===== src/rtl/mux_4x1_scanner.sv =====
// mux_4x1_scanner: round-robin select sequencer that scans a 4:1 mux into a 4-bit frame word
module mux_4x1_scanner #(
  parameter int unsigned DWELL = 4
) (
  input  logic       clock,
  input  logic       reset_b,
  input  logic       start,
  input  logic       continuous,
  input  logic       abort,
  input  logic       mux_out,
  output logic [1:0] select,
  output logic [3:0] sample,
  output logic       busy,
  output logic       done
);
  typedef enum logic [1:0] {IDLE, SCAN, DONE} state_t;
  localparam logic [7:0] LAST = 8'(DWELL - 1);
  state_t     state_q;
  logic [7:0] cnt_q;
  logic [1:0] sel_q;
  logic [2:0] shadow_q;
  logic [3:0] sample_q;
  logic       busy_q;
  logic       done_q;
  assign select = sel_q;
  assign sample = sample_q;
  assign busy   = busy_q;
  assign done   = done_q;
  always_ff @(posedge clock or negedge reset_b)
    if (!reset_b) begin
      state_q  <= IDLE;
      cnt_q    <= '0;
      sel_q    <= '0;
      shadow_q <= '0;
      sample_q <= '0;
      busy_q   <= 1'b0;
      done_q   <= 1'b0;
    end else begin
      case (state_q)
        IDLE: if (start) begin
          state_q <= SCAN;
          busy_q  <= 1'b1;
          cnt_q   <= '0;
          sel_q   <= '0;
        end
        SCAN: if (abort) begin
          state_q <= IDLE;
          busy_q  <= 1'b0;
          cnt_q   <= '0;
          sel_q   <= '0;
        end else if (cnt_q == LAST) begin
          cnt_q <= '0;
          if (sel_q == 2'd3) begin
            // last channel goes straight into the frame word, bypassing the shadow
            sample_q <= {mux_out, shadow_q};
            state_q  <= DONE;
            done_q   <= 1'b1;
            sel_q    <= '0;
          end else begin
            shadow_q[sel_q] <= mux_out;
            sel_q           <= sel_q + 2'd1;
          end
        end else begin
          cnt_q <= cnt_q + 8'd1;
        end
        DONE: begin
          done_q  <= 1'b0;
          state_q <= continuous ? SCAN : IDLE;
          busy_q  <= continuous;
          cnt_q   <= '0;
          sel_q   <= '0;
        end
        default: state_q <= IDLE;
      endcase
    end
endmodule

===== config.mk =====
export PLATFORM = ihp-sg13g2
export DESIGN_NAME = mux_4x1_scanner
export DESIGN_NICKNAME = d
export VERILOG_FILES = /design/src/rtl/mux_4x1_scanner.sv
export SDC_FILE = /design/constraint.sdc
export NUM_CORES = 1
export LEC_CHECK = 0
export ABC_AREA = 1
export BUFFER_PORTS_ARGS = -buffer_cell sg13g2_buf_2
export CORE_MARGIN = 22
export CORE_UTILIZATION = 29
export CTS_CLUSTER_DIAMETER = 40
export DETAILED_ROUTE_END_ITERATION = 16
export PLACE_DENSITY_LB_ADDON = 0.15
export SETUP_SLACK_MARGIN = 0.05
export SLEW_MARGIN = 10
export SYNTH_ARGS = -nofsm -noshare
export SYNTH_HDL_FRONTEND = slang
export SYNTH_SLANG_ARGS = --single-unit

===== constraint.sdc =====
create_clock -name clock -period 0.9 [get_ports clock]
set_input_delay 0.18 -clock clock [delete_from_list [all_inputs] [get_ports clock]]
set_output_delay 0.18 -clock clock [all_outputs]
set_load 0.005 [all_outputs]

==> results.txt <==
----------------------------------------------------
[Place]
  Placed Area ... ~0.0022 mm2
  Count of input and output buffers ... 13
  Half-perimeter wire length after detailed placement ... roughly 2900 um
  RePlAce Congestion ... approximately 0.49

[Synthesis]
  Fraction of the mapped netlist area in compound gates ... between 10% and 20%
  Register area share after synthesis ... 54.31%
  Dominant cells by area after synthesis ... dfrbpq_1 (54%), nand2_1 (9.2%), o21ai_1 (7.7%), inv_1 (5.2%), nand3_1 (3.8%)
  Total nets after synthesis ... roughly 130
  Cell area after synthesis ... around 0.0019 mm2
  Number of warning messages in the yosys log ... 1
  Mean cell area of the mapped netlist ... between 15 and 20 um2
  Share of Yosys cell area claimed by the top area cell type ... between 50% and 60%
  Register bit count reported by yosys ... 21
  Number of unique standard cell types used by synthesis ... 21
  Multiplexer share of the synthesized area ... 0%
  Post-synthesis simple-gate area fraction ... between 20 and 25%
  Post-synthesis share of cell area spent on xor and xnor gates ... 0.7663%
  Cell taking the most area after synthesis ... dfrbpq_1
  Combinational family with the most area after synthesis ... simple AND/OR/NAND/NOR gates
  Post-synthesis cell count ... approximately 130

[Routing]
  Total Wirelength ... between 3000 and 4000 um
  Number of nets with antenna violations after detailed routing ... 0
  Total via count in the routed design ... between 900 and 1000
  Number of detailed-route iterations in the first pass ... 4
  Post-detailed-route via-to-cell ratio ... slightly above 5
  Mean routed wirelength per cell ... 20.22 um
  Total DRC errors in the routed layout ... 0
  Iteration-0 DRC count of the detailed router ... 20

[Floorplan]
  Chip width ... between 100 and 150 um
  Y dimension of the die ... 124.8 um
  Core Footprint ... ~0.0064 mm2
  Initial core utilization ... between 20% and 30%
  Number of well-tap cells placed ... 0
  Die Footprint ... 0.01558 mm2
  Count of boundary I/O pins ... 14
  Number of standard-cell rows in the floorplan ... 21

[Power]
  Static leakage ... about 250 nW
  Maximum vdd drop ... around 17000 uV
  Overall Power ... 2.702 mW
  P per Cell Area ... between 1000 and 1500 mW/mm2

[Timing]
  Unrepaired setup endpoints after global routing ... yes
  Final Slew Violations ... 0
  Clock period minus final worst setup slack ... approximately 960 ps
  Slew headroom ... around 90%
  Worst Tran Pin Value ... about 210 ps
  Fmax ... slightly above 1000 MHz
  Max-fanout violation count ... 0
  Setup slack after layout ... -64.52 ps
  Final period util ... 107.2%
  Total setup violations reported at the end of the flow ... 17
  Hold Vio Cnt, Final ... 0
  Worst clock skew ... about 4.4 ps
  Post-route setup TNS ... -476.2 ps

[CTS]
  Clock latency on the worst-skew pair ... 190 ps
  Number of sinks driven by the clock tree ... 21
  Number of buffers created by CTS ... 5
  Root Buffer Master ... buf_4
  H-tree depth ... 2
  Clock edge transition at the registers on the reported setup and hold paths ... ~50 ps
  Worst-case clock buffer depth ... 2
  Count of hold buffers inserted by post-cts repair ... 0
  Clock tree from TritonCTS ... built

[Global route]
  Global-route wire length before repair ... ~6000 um
  Number of antenna violations at the first check in global routing ... 0
  Total GRT Usage ... 3.588%
  Via count of the first global-routing pass ... 1065
  Remaining global-route overflow ... 0
  Maximum number of pins on one net before global-route repair ... 9

[Layout]
  Layout cell share with drive strength beyond 1 ... between 40% and 50%
  Antenna Diode Count ... 0
  Post-layout net count ... 190
  Post-route cell area ... 0.002513 mm2
  Commonest non-fill, non-tap cells in the layout ... buf_1 (29), buf_2 (23), o21ai_1 (16)
  Area growth from synthesis to layout ... 32.66%
  Most common cell after layout, fill and taps aside ... buf_1

[Critical path]
  Slack of the worst reg-to-reg path ... -60 ps
  Data arrival at the endpoint of the critical path ... 1040 ps
  CP max FO ... 4
  Endpoint class of the critical path ... flop
  Path depth of the worst reg2reg path ... 7
  Endpoint of the most critical register-to-register path ... cnt_q[6]
  Crit start category ... flop
  Reg2reg start ... cnt_q[0]
  Required time at the worst-slack endpoint ... 980 ps
  Critical setup path kind ... reg2reg

[Job]
  Number of max-capacitance violations reported ... 0

[Status]
  Violations in the final reports ... negative setup slack
  Status ... finished with violations

[Hold path]
  Type of the tightest min-delay check ... in2async

----------------------------------------------------
## per-layer routing
layer | GRT usage [%] | wire length [um] | up-vias
Metal5 | 0 | 0 | -
Metal4 | 0 | 70 | 0
Metal3 | 5.888 | 1665 | 13
Metal2 | 8.817 | 2005 | 403
Metal1 | - | - | 534
## synthesized netlist by cell type
cell type,n
a21oi_1,5
buf_4,1
nand2_1,24
nor3_1,2
nor3_2,1
nand2b_1,2
inv_4,2
o21ai_1,16
nand3_1,8
nor4_1,1
dfrbpq_1,21
inv_1,18
inv_2,3
nor2b_2,2
xor2_1,1
nand2_2,3
a21oi_2,2
nor2_1,9
nor2_2,2
nor2b_1,1
a22oi_1,1
## sequential cells by signal, summed over array words and instances, names as in the netlist
register  flops
busy          1
cnt_q         8
done          1
sample        4
select        2
shadow_q      3
state_q       2
## final cells by class
type / instances / area [um2]
Clock buffer: 5 / 72.58
Clock inverter: 3 / 16.33
Fill cell: 423 / 3888
Inverter: 23 / 161.5
Multi-Input combinational cell: 80 / 789.3
Sequential cell: 21 / 1040
Timing Repair Buffer: 53 / 433.6
## how the worst max path moves through the flow
stage                     slack (ps)       start  cells after the start         to
final                            -60    cnt_q[0]                      7   cnt_q[6]
after global routing            -160    cnt_q[0]                      7   cnt_q[7]
after CTS                        -50    cnt_q[1]                      7   cnt_q[7]
after detailed placement        -100  state_q[1]                      7   cnt_q[2]
after global placement           -60  state_q[1]                      7   cnt_q[2]
after floorplan                   40  state_q[1]                      8  sample[0]
## per-stage QoR
| stage | hold WS [ps] | util (%) | instances | worst slack (ps) |
|---|---|---|---|---|
| 2_1_floorplan | 267.9 | - | 125 | 36.94 |
| 3_3_place_gp | 280.8 | 34.72 | 166 | -56.80 |
| 3_5_place_dp | 281.4 | 34.72 | 166 | -96.29 |
| 4_1_cts | 205.6 | 38.10 | 183 | -52.28 |
| 5_1_grt | 196.5 | 39.26 | 185 | -159.5 |
| 6_report | 204.6 | 39.26 | 185 | -64.52 |
## power breakdown
group          switching, mW  internal, mW  total, mW
clock                  0.217         0.215      0.432
sequential            0.0912          1.50       1.59
combinational          0.392         0.285      0.677
## worst max-delay path, cell delays in order (launching register included)
cell and delay, ps:
dfrbpq_2 190, nand2_2 90, nor3_2 110, nand3_1 150
nor2b_2 110, buf_1 90, nand2b_1 70, o21ai_1 40
## timing repair
item / CTS / global route
setup endpoints to repair: 20 / 21
resized for setup: 20 / 21
setup buffers: 9 / 5
pin swaps: 9 / 13
## cells by family (layout without fill, tap and decap cells)
group / Yosys count / after routing
xor gates and xnor gates: 1 / 1
AOI/OAI and AO/OA: 24 / 24
buffers and inverters: 24 / 84
DFF: 21 / 21
and+or+nand+nor: 55 / 55
No activity file was read; power rests on OpenSTA's default activity.
